[config.mk]
export PLATFORM = asap7
export DESIGN_NAME = mem_bus_debug_bridge
export DESIGN_NICKNAME = d
export VERILOG_FILES = /design/src/rtl/mem_bus_debug_bridge.sv
export SDC_FILE = /design/constraint.sdc
export NUM_CORES = 1
export LEC_CHECK = 0
export ABC_CLOCK_PERIOD_IN_PS = 2030
export BUFFER_PORTS_ARGS = -buffer_cell BUFx3_ASAP7_75t_R
export CORE_ASPECT_RATIO = 2
export CORE_MARGIN = 2
export CORE_UTILIZATION = 55
export CORNER = TC
export DETAILED_ROUTE_END_ITERATION = 7
export PLACE_DENSITY = 0.87
export SLEW_MARGIN = 10
export SYNTH_ARGS = -nofsm -noshare
export SYNTH_HDL_FRONTEND = slang
export SYNTH_SLANG_ARGS = --single-unit
[constraint.sdc]
# times in ps, capacitances in fF
create_clock -name clk24 -period 2030 [get_ports clk24]
set_input_delay 203 -clock clk24 [delete_from_list [all_inputs] [get_ports clk24]]
set_output_delay 203 -clock clk24 [all_outputs]
set_load 3 [all_outputs]
[src/rtl/mem_bus_debug_bridge.sv]
// mem_bus_debug_bridge: parses host command bytes (opcode, LE address, LE data)
// and performs one read or write on the core memory bus via request/grant,
// answering with ACK (plus read data) or NAK on the tx byte stream.
module mem_bus_debug_bridge #(
    parameter int unsigned TIMEOUT_CYCLES = 240000,
    parameter logic [7:0]  ACK_BYTE       = 8'hA5,
    parameter logic [7:0]  NAK_BYTE       = 8'hEE
) (
    input  logic        clk24,
    input  logic        reset,
    input  logic [7:0]  rx_data,
    input  logic        rx_valid,
    output logic        rx_ready,
    output logic [7:0]  tx_data,
    output logic        tx_valid,
    input  logic        tx_ready,
    output logic        bus_request,
    input  logic        bus_grant,
    output logic [31:0] memory_address,
    output logic [31:0] unshifted_memory_write_value,
    output logic [2:0]  unshifted_memory_write_sections,
    input  logic [31:0] memory_read_value,
    output logic        busy
);

    typedef enum logic [2:0] {
        S_IDLE, S_ADDR, S_DATA, S_REQ, S_ACCESS, S_RDWAIT, S_RESP
    } state_t;

    state_t      state, next_state;
    logic        cmd_write;
    logic [1:0]  cmd_size;      // 0 byte, 1 half, 2 word
    logic [1:0]  byte_cnt;
    logic [31:0] cmd_addr;
    logic [31:0] cmd_data;
    logic [31:0] idle_cnt;
    logic [31:0] rd_data;
    logic [7:0]  resp_code;
    logic [2:0]  resp_idx;
    logic [2:0]  resp_last;
    logic        rx_fire;
    logic        last_byte;
    logic        timed_out;
    logic        load_nak;
    logic        load_wr_ack;
    logic        load_rd_ack;

    function automatic logic opcode_known(input logic [7:0] op);
        return op inside {8'h10, 8'h11, 8'h12, 8'h20, 8'h21, 8'h22};
    endfunction

    function automatic logic misaligned(input logic [1:0] size, input logic [1:0] a);
        logic m;
        unique case (size)
            2'd1:    m = a[0];
            2'd2:    m = (a != 2'b00);
            default: m = 1'b0;
        endcase
        return m;
    endfunction

    // Zero-extend the bus read value to the access size.
    function automatic logic [31:0] size_mask(input logic [1:0] size, input logic [31:0] v);
        logic [31:0] r;
        unique case (size)
            2'd0:    r = {24'd0, v[7:0]};
            2'd1:    r = {16'd0, v[15:0]};
            default: r = v;
        endcase
        return r;
    endfunction

    function automatic logic [2:0] write_sections(input logic wr, input logic [1:0] size);
        logic [2:0] s;
        unique case (size)
            2'd0:    s = 3'b001;
            2'd1:    s = 3'b011;
            default: s = 3'b111;
        endcase
        return wr ? s : 3'b000;
    endfunction

    // Index 0 is the status byte, 1..4 are read data bytes LSB first.
    function automatic logic [7:0] response_byte(input logic [2:0] idx, input logic [7:0] code,
                                                 input logic [31:0] d);
        logic [7:0] b;
        unique case (idx)
            3'd1:    b = d[7:0];
            3'd2:    b = d[15:8];
            3'd3:    b = d[23:16];
            3'd4:    b = d[31:24];
            default: b = code;
        endcase
        return b;
    endfunction

    assign rx_fire   = rx_valid && rx_ready;
    assign last_byte = rx_fire && (byte_cnt == 2'd3);
    assign timed_out = !rx_fire && (idle_cnt >= TIMEOUT_CYCLES - 1);
    assign busy      = (state != S_IDLE);

    // State register; reset abandons any partial command or response.
    always_ff @(posedge clk24 or posedge reset) begin
        if (reset) state <= S_IDLE;
        else       state <= next_state;
    end

    // Next-state decode and all handshake / bus strobes.
    always_comb begin
        next_state                      = state;
        rx_ready                        = 1'b0;
        tx_valid                        = 1'b0;
        tx_data                         = 8'h00;
        bus_request                     = 1'b0;
        unshifted_memory_write_sections = 3'b000;
        load_nak                        = 1'b0;
        load_wr_ack                     = 1'b0;
        load_rd_ack                     = 1'b0;
        unique case (state)
            S_IDLE: begin
                rx_ready = !reset;
                if (rx_fire) begin
                    if (opcode_known(rx_data)) begin
                        next_state = S_ADDR;
                    end else begin
                        next_state = S_RESP;
                        load_nak   = 1'b1;
                    end
                end
            end
            S_ADDR: begin
                rx_ready = 1'b1;
                if (last_byte) begin
                    if (cmd_write) begin
                        next_state = S_DATA;
                    end else if (misaligned(cmd_size, cmd_addr[1:0])) begin
                        next_state = S_RESP;
                        load_nak   = 1'b1;
                    end else begin
                        next_state = S_REQ;
                    end
                end else if (timed_out) begin
                    next_state = S_IDLE;
                end
            end
            S_DATA: begin
                rx_ready = 1'b1;
                if (last_byte) begin
                    if (misaligned(cmd_size, cmd_addr[1:0])) begin
                        next_state = S_RESP;
                        load_nak   = 1'b1;
                    end else begin
                        next_state = S_REQ;
                    end
                end else if (timed_out) begin
                    next_state = S_IDLE;
                end
            end
            S_REQ: begin
                bus_request = 1'b1;
                if (bus_grant) next_state = S_ACCESS;
            end
            S_ACCESS: begin
                bus_request                     = 1'b1;
                unshifted_memory_write_sections = write_sections(cmd_write, cmd_size);
                if (cmd_write) begin
                    next_state  = S_RESP;
                    load_wr_ack = 1'b1;
                end else begin
                    next_state = S_RDWAIT;
                end
            end
            S_RDWAIT: begin
                bus_request = 1'b1;
                next_state  = S_RESP;
                load_rd_ack = 1'b1;
            end
            S_RESP: begin
                tx_valid = 1'b1;
                tx_data  = response_byte(resp_idx, resp_code, rd_data);
                if (tx_ready && (resp_idx == resp_last)) next_state = S_IDLE;
            end
            default: next_state = S_IDLE;
        endcase
    end

    // Command capture, idle timeout counter, bus address/data and response sequencing.
    always_ff @(posedge clk24 or posedge reset) begin
        if (reset) begin
            cmd_write                    <= 1'b0;
            cmd_size                     <= 2'd0;
            byte_cnt                     <= 2'd0;
            cmd_addr                     <= 32'd0;
            cmd_data                     <= 32'd0;
            idle_cnt                     <= 32'd0;
            rd_data                      <= 32'd0;
            resp_code                    <= 8'h00;
            resp_idx                     <= 3'd0;
            resp_last                    <= 3'd0;
            memory_address               <= 32'd0;
            unshifted_memory_write_value <= 32'd0;
        end else begin
            if (state == S_IDLE) begin
                byte_cnt <= 2'd0;
                if (rx_fire) begin
                    cmd_write <= (rx_data[7:4] == 4'h1);
                    cmd_size  <= rx_data[1:0];
                end
            end else if (rx_fire) begin
                byte_cnt <= byte_cnt + 2'd1;
                if (state == S_ADDR) cmd_addr[{byte_cnt, 3'b000} +: 8] <= rx_data;
                else                 cmd_data[{byte_cnt, 3'b000} +: 8] <= rx_data;
            end

            if (rx_fire || !((state == S_ADDR) || (state == S_DATA))) idle_cnt <= 32'd0;
            else                                                    idle_cnt <= idle_cnt + 32'd1;

            if ((state == S_REQ) && bus_grant) begin
                memory_address               <= cmd_addr;
                unshifted_memory_write_value <= cmd_data;
            end

            if (load_nak || load_wr_ack) begin
                resp_code <= load_nak ? NAK_BYTE : ACK_BYTE;
                resp_idx  <= 3'd0;
                resp_last <= 3'd0;
            end else if (load_rd_ack) begin
                resp_code <= ACK_BYTE;
                resp_idx  <= 3'd0;
                resp_last <= 3'd4;
                rd_data   <= size_mask(cmd_size, memory_read_value);
            end else if ((state == S_RESP) && tx_ready && (resp_idx != resp_last)) begin
                resp_idx <= resp_idx + 3'd1;
            end
        end
    end

endmodule

==> reports/qor.yml, run 1 <==
finalMaxSlewViolations: 0
layoutNonFillerInstCount: 1417
grt_overflow: 0
htreeDepth: 1
slew_headroom_pct: 7.774
synth_fa_ha_area_share_pct: 0
syn_to_final_growth_pct: 17.67
gp_congestion: 0.5851
leakagePower_nw: 115.5
min-delay-path-class: "reg -> reg"
syn_area_um2: 145.0
rows: 84
cts_buffers: 12
synth_compound_area_share_pct: 17.81
grt_pass1_vias: 8717
synth.area.top_cells: "DFFASRHQNx1, OA21x2, NAND2x1, INVx1, OR3x1"
crit_arrival_ps: 404
grt_start_max_net_pins: 107
sequentialPowerShare_pct: 42.9
wl_mm: 2.942
min_period_ps: 606.9
p_switching_uw: 187.9
cts_hold_buf: 0
start_util_pct: 56.10
yosysUniqueCellTypes: 32
crit_path_cell_trace: "INVx1, NAND2x1, OAI22x1, AO21x1, OA21x2, BUFx3"
outcome: "finished, final reports clean"
critical_path_buf_inv_count: 2
max_stage_delay_ps: 110
critPathKind: "reg -> out"
cts.sinks: 207
clockBufferDepth: 3
die_x_um: 15.48
syn_area_per_cell_um2: 0.1515
ys_warn_count: 1
cp_slowest_cell: "DFFASRHQNx1"
ys_seq_area_share_pct: 54.12
vias: 9509
rsz0062_at_grt: "no"
setup_viol: 0
worstPathRequired_ps: 1827
layout-drive-gt1-share_pct: 28.10
powerDensity_nw_per_um2: 3067
start_kind: "flip-flop"
core_um2: 258.4
dieHeight_um: 26.96
vdd_drop_max_uv: 959.0
finalCritPeriodShare_pct: 29.90
cts_resized: 0
port_buffers: 123
p_comb_share_pct: 40.6
grt_pass1_wl_mm: 4.650
vias_per_cell: 6.711
wire_per_inst_um: 2.076
clock_skew_ps: 7.289
synth_seq_cells: 207
cp-end-kind: "output pin"
switching_share_pct: 35.91
timing.max_cap.violations: 0
final_hold_viol_count: 0
path_clk_slew_ps: 17
fin_nets: 1288
fmax_mhz: 1648
drt.antenna.violating_nets: 0
antenna_cells: 0
setup_tns_ps: 0
dieArea_um2: 417.3
firstDrtPassIters: 4
p_clk_share_pct: 16.5
ios: 124
drtIter0Drc: 210
tightest_slew_ps: 295.1
synth_top_area_share_pct: 54.12
dp.cells: 1397
track_usage_pct: 8.411
hpwl_mm: 2.178
cts_tree: "built"
clock_latency_ps: 81
clockRootBuffer: "BUFx8"
synth-xor-area-share_pct: 1.549
postCtsSetupBuffers: 0
synth_comb_area_leader: "simple AND/OR/NAND/NOR gates"
synth-simple-area-share_pct: 19.97
yosys.area.top_type: "DFFASRHQNx1"
synth_cells: 957
drcViolationCount: 0
path_delay_family: "flip-flops"
internal-power_uw: 335.2
crit_fanout: 15
==> synthesized netlist by cell type <==
cell type    count
BUFx6f           2
OA33x2           2
NOR2x1          25
AND3x2           1
OR5x1            4
OA22x2           1
OAI22x1          4
AOI211x1        10
AO22x1           3
AND4x1           7
OR4x1           10
OR2x4            1
TIEHIx1          1
OA211x2          8
NAND3x1          2
AOI221x1         1
OA21x2         136
INVx1          111
AND2x2          25
BUFx2           59
OR2x2           12
XOR2x2           9
OR3x1           55
AOI21x1          5
AND3x1          35
NAND2x1        145
OR4x2            2
DFFASRHQNx1    207
OAI21x1         30
AO31x2           1
XNOR2x2          5
AO21x1          38
==> cell type report <==
cell class / count / area, um2
clock buffer: 17 / 4.082
fill: 1320 / 87.82
multi-input combinational: 577 / 57.02
inverter: 111 / 4.899
sequential: 207 / 78.47
tie: 207 / 9.054
clock inverter: 3 / 1.006
timing repair buffer: 127 / 11.17
tap: 168 / 4.899
==> path summary, 6_finish.rpt <==
| check | from | end | slack [ps] | depth (start not counted) |
|---|---|---|---|---|
| worst max-delay path | resp_idx[1]$_DFFE_PP0P_ | tx_data[6] | 1423 | 6 |
| worst min-delay path | rd_data[31]$_DFFE_PP0P_ | rd_data[31]$_DFFE_PP0P_ | 57 | 1 |
| worst max register to register | state[1]$_DFFE_PP0P_ | unshifted_memory_write_value[5]$_DFFE_PP0P_ | 1547 | 4 |
| worst min register to register | rd_data[31]$_DFFE_PP0P_ | rd_data[31]$_DFFE_PP0P_ | 57 | 1 |
| max in group asynchronous | reset | cmd_data[17]$_DFFE_PP0P_ | 1547 | 4 |
| min in group asynchronous | reset | idle_cnt[29]$_DFF_PP0_ | 149 | 2 |
==> metrics by stage <==
stage	instance area (um2)	hold WS (ps)	setup WS (ps)	util [%]	power [mW]
floorplan	154.0	53.47	1038	-	0.3865
global placement	165.5	56.34	1496	64.05	0.4357
detailed placement	165.5	57.68	1490	64.05	0.4390
CTS	170.6	57.11	1425	66.02	0.5246
global route	170.6	58.18	1405	66.02	0.5396
finish	170.6	57.06	1423	66.02	0.5232
==> kinds of logic after synthesis <==
family                    count (synthesis)
and+or+nand+nor                         324
AOI/OAI and AO/OA                       239
DFF                                     207
buffers and inverters                   172
xor gates and xnor gates                 14
other                                     1
==> power groups by stage <==
stage	combinational (mW)	clock [mW]	sequential (mW)
finish	0.212	0.0865	0.224
floorplan	0.171	0	0.215
CTS	0.213	0.0869	0.224
global route	0.223	0.0902	0.227
detailed placement	0.212	0	0.227
global placement	0.210	0	0.226
==> cells in the final DEF (no fill, tap or decap), types with 7 or more instances in the layout <==
cell	count
XOR2x2	9
AO21x1	38
OA21x2	136
NOR2x1	25
OR4x1	10
BUFx3	126
NAND2x1	145
AND3x1	35
BUFx16f	9
AND2x2	25
INVx1	110
DFFASRHQNx1	207
OR3x1	55
OR2x2	12
OAI21x1	30
OA211x2	8
AOI211x1	10
AND4x1	7
TIEHIx1	207
==> flip-flops by register name (all words and copies together) (netlist names) <==
register	cells
unshifted_memory_write_value	32
rd_data	32
cmd_addr	32
cmd_size	2
resp_idx	3
resp_code	3
state	3
cmd_write	1
cmd_data	32
memory_address	32
idle_cnt	32
byte_cnt	2
resp_last	1
==> layer usage <==
metal  GRT usage [%]  routed length, um  up-vias
M1                 -                  -     3484
M2             17.74                942     5367
M3             18.62               1577      563
M4             2.095                313       89
M5             2.292                107        6
M6                 0                  0        0
M7                 0                  0        -
Note: power is estimated with default switching activity, not from simulation.
==> run 2: changes to the inputs <==
--- a/config.mk
+++ b/config.mk
@@ -5,7 +5,7 @@
 export SDC_FILE = /design/constraint.sdc
 export NUM_CORES = 1
 export LEC_CHECK = 0
-export ABC_CLOCK_PERIOD_IN_PS = 2030
+export ABC_CLOCK_PERIOD_IN_PS = 576
 export BUFFER_PORTS_ARGS = -buffer_cell BUFx3_ASAP7_75t_R
 export CORE_ASPECT_RATIO = 2
 export CORE_MARGIN = 2
==> constraint.sdc (replaced) <==
# times in ps, capacitances in fF
create_clock -name clk24 -period 576 [get_ports clk24]
set_input_delay 57.6 -clock clk24 [delete_from_list [all_inputs] [get_ports clk24]]
set_output_delay 57.6 -clock clk24 [all_outputs]
set_load 3 [all_outputs]
==> reports/qor.yml, run 2 (synthesis results as in run 1) <==
outcome: "finished, final reports clean"
clock_skew_ps: 7.533  # +0.2437 ps
layout-drive-gt1-share_pct: 28.67  # +0.57 points
port_buffers: 123  # unchanged
grt_pass1_vias: 8863  # +1.7%
fin_nets: 1298  # +0.78%
hpwl_mm: 2.101  # -3.5%
vias_per_cell: 6.677  # -0.50%
clockBufferDepth: 3  # unchanged
setup_viol: 0  # unchanged
reg2reg_depth: 7  # +3
holdPathEnd: "rd_data[27]$_DFFE_PP0P_"
core_um2: 258.4  # unchanged
worstHoldPathCells: 4  # +3
layout_common_cells: "DFFASRHQNx1, TIEHIx1, NAND2x1"
grt_overflow: 0  # unchanged
rr_startpoint: "state[0]$_DFFE_PP0P_"
clockRootBuffer: "BUFx8"
cts_resized: 0  # unchanged
setup_tns_ps: 0  # unchanged
path_clk_slew_ps: 19  # +2 ps
antenna_cells: 0  # unchanged
hold_ws_ps: 4.540  # -52.52 ps
cts_tree: "built"
vdd_drop_max_uv: 3201  # +230%
vias: 9528  # +0.20%
fmax_mhz: 2176
start_kind: "flip-flop"
wire_per_inst_um: 2.060  # -0.77%
leakagePower_nw: 118.6  # +2.7%
slew_headroom_pct: 26.41  # +19 points
grt_start_max_net_pins: 129  # +21%
powerDensity_nw_per_um2: 10750  # +250%
gp_congestion: 0.5854  # about the same
dieHeight_um: 26.96  # unchanged
clock_latency_ps: 81  # about the same
rows: 84  # unchanged
tightest_slew_ps: 235.5  # -59.64 ps
min_period_ps: 459.5
hp-start: "memory_read_value[27]"
die_x_um: 15.48  # unchanged
drtIter0Drc: 334  # +59%
syn_to_final_growth_pct: 18.35
ios: 124  # unchanged
dp.cells: 1396  # -0.072%
htreeDepth: 1  # unchanged
critPathKind: "reg -> out"
cts.sinks: 207  # unchanged
crit_arrival_ps: 402  # -2 ps
start_util_pct: 56.10  # unchanged
min-delay-path-class: "in -> reg"
postCtsSetupBuffers: 0  # unchanged
cts_buffers: 12  # unchanged
firstDrtPassIters: 4  # unchanged
crit_fanout: 15  # unchanged
finalMaxSlewViolations: 0  # unchanged
grt_pass1_wl_mm: 4.651  # about the same
final_util_pct: 66.40  # +0.38 points
rsz0062_at_grt: "no"
final_hold_viol_count: 0  # unchanged
ff2ff_setup_slack_ps: 150  # -1397 ps
track_usage_pct: 8.376  # -0.036 points
timing.max_cap.violations: 0  # unchanged
cp-end-kind: "output pin"
dieArea_um2: 417.3  # unchanged
timing.rr.end: "unshifted_memory_write_value[10]$_DFFE_PP0P_"
worstPathRequired_ps: 518  # -1309 ps
finalCritPeriodShare_pct: 79.77
layoutNonFillerInstCount: 1427  # +0.71%
wl_mm: 2.940  # about the same
drcViolationCount: 0  # unchanged
drt.antenna.violating_nets: 0  # unchanged
## run 2: changes by cell type in the layout (fill, tap and decap cells not counted), sizes merged
cell / delta
BUF: +9
INV: +3
CKINVDC: -2
## run 2: how the worst max path moves through the flow
stage	from	to	slack, ps	cells past startpoint
after CTS	resp_idx[1]$_DFFE_PP0P_	tx_data[3]	119	6
after floorplan	reset	state[1]$_DFFE_PP0P_	66	5
after detailed placement	resp_idx[1]$_DFFE_PP0P_	tx_data[3]	206	6
after global routing	resp_idx[1]$_DFFE_PP0P_	tx_data[3]	100	6
final	resp_idx[1]$_DFFE_PP0P_	tx_data[3]	117	6
after global placement	resp_idx[1]$_DFFE_PP0P_	tx_data[3]	213	6
## run 2: repair_timing
item	CTS	global route
hold endpoints to repair	8	3
setup endpoints to repair	0	0
hold buffers	8	1
## run 2: report_power, final
group / total (mW) / switching [mW] / internal [mW]
clock: 0.304 / 0.150 / 0.153
sequential: 0.789 / 0.141 / 0.648
combinational: 0.752 / 0.368 / 0.383
## run 2: cell type report
type / count / area (um2)
flip-flops and latches: 207 / 78.47
repair buffers: 137 / 12.67
inverters: 111 / 4.913
clock inverters: 4 / 0.4811
well taps: 168 / 4.899
multi-input cells: 577 / 57.02
tie cells: 207 / 9.054
fillers: 1249 / 86.82
clock buffers: 16 / 4.082
## run 2: per-stage QoR
stage	total power [mW]	area [um2]	setup slack, ps
2_1_floorplan	1.359	154.0	65.73
3_3_place_gp	1.534	165.5	213.0
3_5_place_dp	1.544	165.5	205.8
4_1_cts	1.846	170.6	119.2
5_1_grt	1.902	171.6	99.87
6_report	1.845	171.6	116.5
## run 2: metal layers
layer  track usage [%]  vias up  wire, um  part of all wire (%)
M1                   -     3504         -                     -
M2               18.03     5335       968                    33
M3               18.07      601      1548                    53
M4               2.197       88       316                    11
M5               2.415        0       107                   3.6
M6                   0        0         0                     0
M7                   0        -         0                     0
## run 2: worst max-delay path, stage by stage, from the launching register on
cell and delay [ps]:
DFFASRHQNx1 111, INVx1 63, NAND2x1 57, OAI22x1 21
AO21x1 24, OA21x2 24, BUFx3 21
==> run 3: changes to the inputs <==
--- a/config.mk
+++ b/config.mk
@@ -5,14 +5,14 @@
 export SDC_FILE = /design/constraint.sdc
 export NUM_CORES = 1
 export LEC_CHECK = 0
-export ABC_CLOCK_PERIOD_IN_PS = 576
+export ABC_CLOCK_PERIOD_IN_PS = 390
 export BUFFER_PORTS_ARGS = -buffer_cell BUFx3_ASAP7_75t_R
 export CORE_ASPECT_RATIO = 2
 export CORE_MARGIN = 2
-export CORE_UTILIZATION = 55
+export CORE_UTILIZATION = 54
 export CORNER = TC
 export DETAILED_ROUTE_END_ITERATION = 7
-export PLACE_DENSITY = 0.87
+export PLACE_DENSITY = 0.89
 export SLEW_MARGIN = 10
 export SYNTH_ARGS = -nofsm -noshare
 export SYNTH_HDL_FRONTEND = slang
==> constraint.sdc (replaced) <==
# times in ps, capacitances in fF
create_clock -name clk24 -period 390 [get_ports clk24]
set_input_delay 39 -clock clk24 [delete_from_list [all_inputs] [get_ports clk24]]
set_output_delay 39 -clock clk24 [all_outputs]
set_load 3 [all_outputs]
==> reports/qor.yml, run 3 (synthesis results as in run 1) <==
gp_congestion: 0.6083  # +3.9%
fmax_mhz: 2664
die_x_um: 15.59  # +0.68%
cts.sinks: 207  # unchanged
finalMaxSlewViolations: 0  # unchanged
leakagePower_nw: 122.4  # +3.3%
cp-end-kind: "output pin"
cts_buffers: 12  # unchanged
internal-power_mw: 1.768  # +49%
slew_headroom_pct: 18.14  # -8.3 points
rsz0062_at_grt: "no"
drt.antenna.violating_nets: 0  # unchanged
dieHeight_um: 27.17  # +0.79%
final_hold_viol_count: 0  # unchanged
track_usage_pct: 8.446  # +0.070 points
ios: 124  # unchanged
setup_slack_ps: 14.67  # -101.8 ps
hpwl_mm: 2.139  # +1.8%
vias: 9771  # +2.6%
layout_common_cells: "DFFASRHQNx1, TIEHIx1, NAND2x1"
critPathKind: "reg -> out"
cts_tree: "built"
setup_viol: 0  # unchanged
tightest_slew_ps: 262.0  # +26.47 ps
clockBufferDepth: 3  # unchanged
layout-drive-gt1-share_pct: 31.97  # +3.3 points
crit_arrival_ps: 336  # -66 ps
worstPathRequired_ps: 351  # -167 ps
min_period_ps: 375.3
p_clk_share_pct: 16.3  # -0.2 points
min-delay-path-class: "in -> reg"
switching_share_pct: 35.73  # -0.040 points
finalCritPeriodShare_pct: 96.24
timing.max_cap.violations: 0  # unchanged
grt_pass1_vias: 9014  # +1.7%
dieArea_um2: 423.5  # +1.5%
crit_fanout: 8  # -7
sequentialPowerShare_pct: 41.2  # -1.6 points
wl_m4_um: 351  # +11%
grt_start_max_net_pins: 136  # +5.4%
worstHoldPathCells: 5  # +1
p_comb_share_pct: 42.6  # +1.9 points
firstDrtPassIters: 4  # unchanged
syn_to_final_growth_pct: 21.34
clock_latency_ps: 81  # about the same
port_buffers: 123  # unchanged
start_util_pct: 54.92  # -1.2 points
routed.top_layer: "M5"
clock_skew_ps: 8.080  # +0.5470 ps
outcome: "finished, final reports clean"
powerDensity_nw_per_um2: 15640  # +46%
vias_per_cell: 6.571  # -1.6%
m2_length_um: 963  # -0.52%
path_clk_slew_ps: 19  # about the same
vdd_drop_max_uv: 4878  # +52%
setup_tns_ps: 0  # unchanged
antenna_cells: 0  # unchanged
reg2reg_depth: 5  # -2
drtIter0Drc: 219  # -34%
grt_overflow: 0  # unchanged
drcViolationCount: 0  # unchanged
core_um2: 264.0  # +2.1%
dp_slack_ps: 49.06  # -156.8 ps
hold_ws_ps: 5.102  # +0.5615 ps
wire_per_inst_um: 2.013  # -2.3%
fin_nets: 1356  # +4.5%
grt_pass1_wl_mm: 4.739  # +1.9%
rows: 85  # +1.2%
wl_mm: 2.994  # +1.8%
start_kind: "flip-flop"
m3_length_mm: 1.596  # +3.1%
htreeDepth: 1  # unchanged
clockRootBuffer: "BUFx8"
p_switching_uw: 983.1  # +49%
==> run 3: cell count changes in the layout (fill, tap and decap cells not counted), sizes merged <==
| cell | delta |
|---|---|
| BUF | +57 |
| CKINVDC | +1 |
==> run 3: what timing repair did <==
action                     4_1_cts  5_1_grt
hold endpoints to repair       109        0
hold buffers                    51        0
gates resized for setup          1        3
pin swaps                        0        0
setup endpoints to repair        6        7
setup buffers                    4        2
==> run 3: power groups by stage <==
stage	sequential [mW]	combinational [mW]	clock (mW)
2_1_floorplan	1.12	0.890	0
3_3_place_gp	1.15	1.13	0
3_5_place_dp	1.15	1.14	0
4_1_cts	1.14	1.16	0.451
5_1_grt	1.15	1.23	0.467
6_report	1.13	1.17	0.448
==> run 3: path summary, 6_finish.rpt <==
path	start	to	slack (ps)
setup reg to reg	state[0]$_DFFE_PP0P_	memory_address[7]$_DFFE_PP0P_	50
hold / removal	memory_read_value[28]	rd_data[28]$_DFFE_PP0P_	5
max in group asynchronous	reset	rd_data[18]$_DFFE_PP0P_	256
hold reg to reg	rd_data[17]$_DFFE_PP0P_	rd_data[17]$_DFFE_PP0P_	56
min in group asynchronous	reset	unshifted_memory_write_value[22]$_DFFE_PP0P_	23
setup / recovery	resp_idx[0]$_DFFE_PP0P_	tx_data[0]	15
==> run 3: cell type report <==
cell class                 count  area, um2
fill                        1259      88.05
sequential                   207      78.47
multi-input combinational    577      57.14
timing repair buffer         195      16.66
tie                          207      9.054
tap                          170      4.957
inverter                     111      4.913
clock buffer                  15      3.980
clock inverter                 5     0.7436
==> run 3: per-stage QoR <==
stage	total power, mW	cell area (um2)	utilization (%)	instances
3_5_place_dp	2.294	166.7	63.16	1410
5_1_grt	2.839	175.9	66.64	1487
4_1_cts	2.750	175.6	66.51	1485
3_3_place_gp	2.277	166.7	63.16	1410
2_1_floorplan	2.006	154.0	-	1163
6_report	2.752	175.9	66.64	1487
==> run 3: critical path: stages, from the launching register on <==
cell,delay [ps]
DFFASRHQNx1,63
INVx1,41
NAND2x2,33
OA33x2,48
OA211x2,39
NOR2x1,10
BUFx3,22
==> run 3: per-layer routing <==
layer  vias to the layer above  global-route usage (%)
M1                        3620                       -
M2                        5455                   17.85
M3                         624                   18.69
M4                          72                   2.496
M5                           0                   1.953
M6                           0                       0
M7                           -                       0
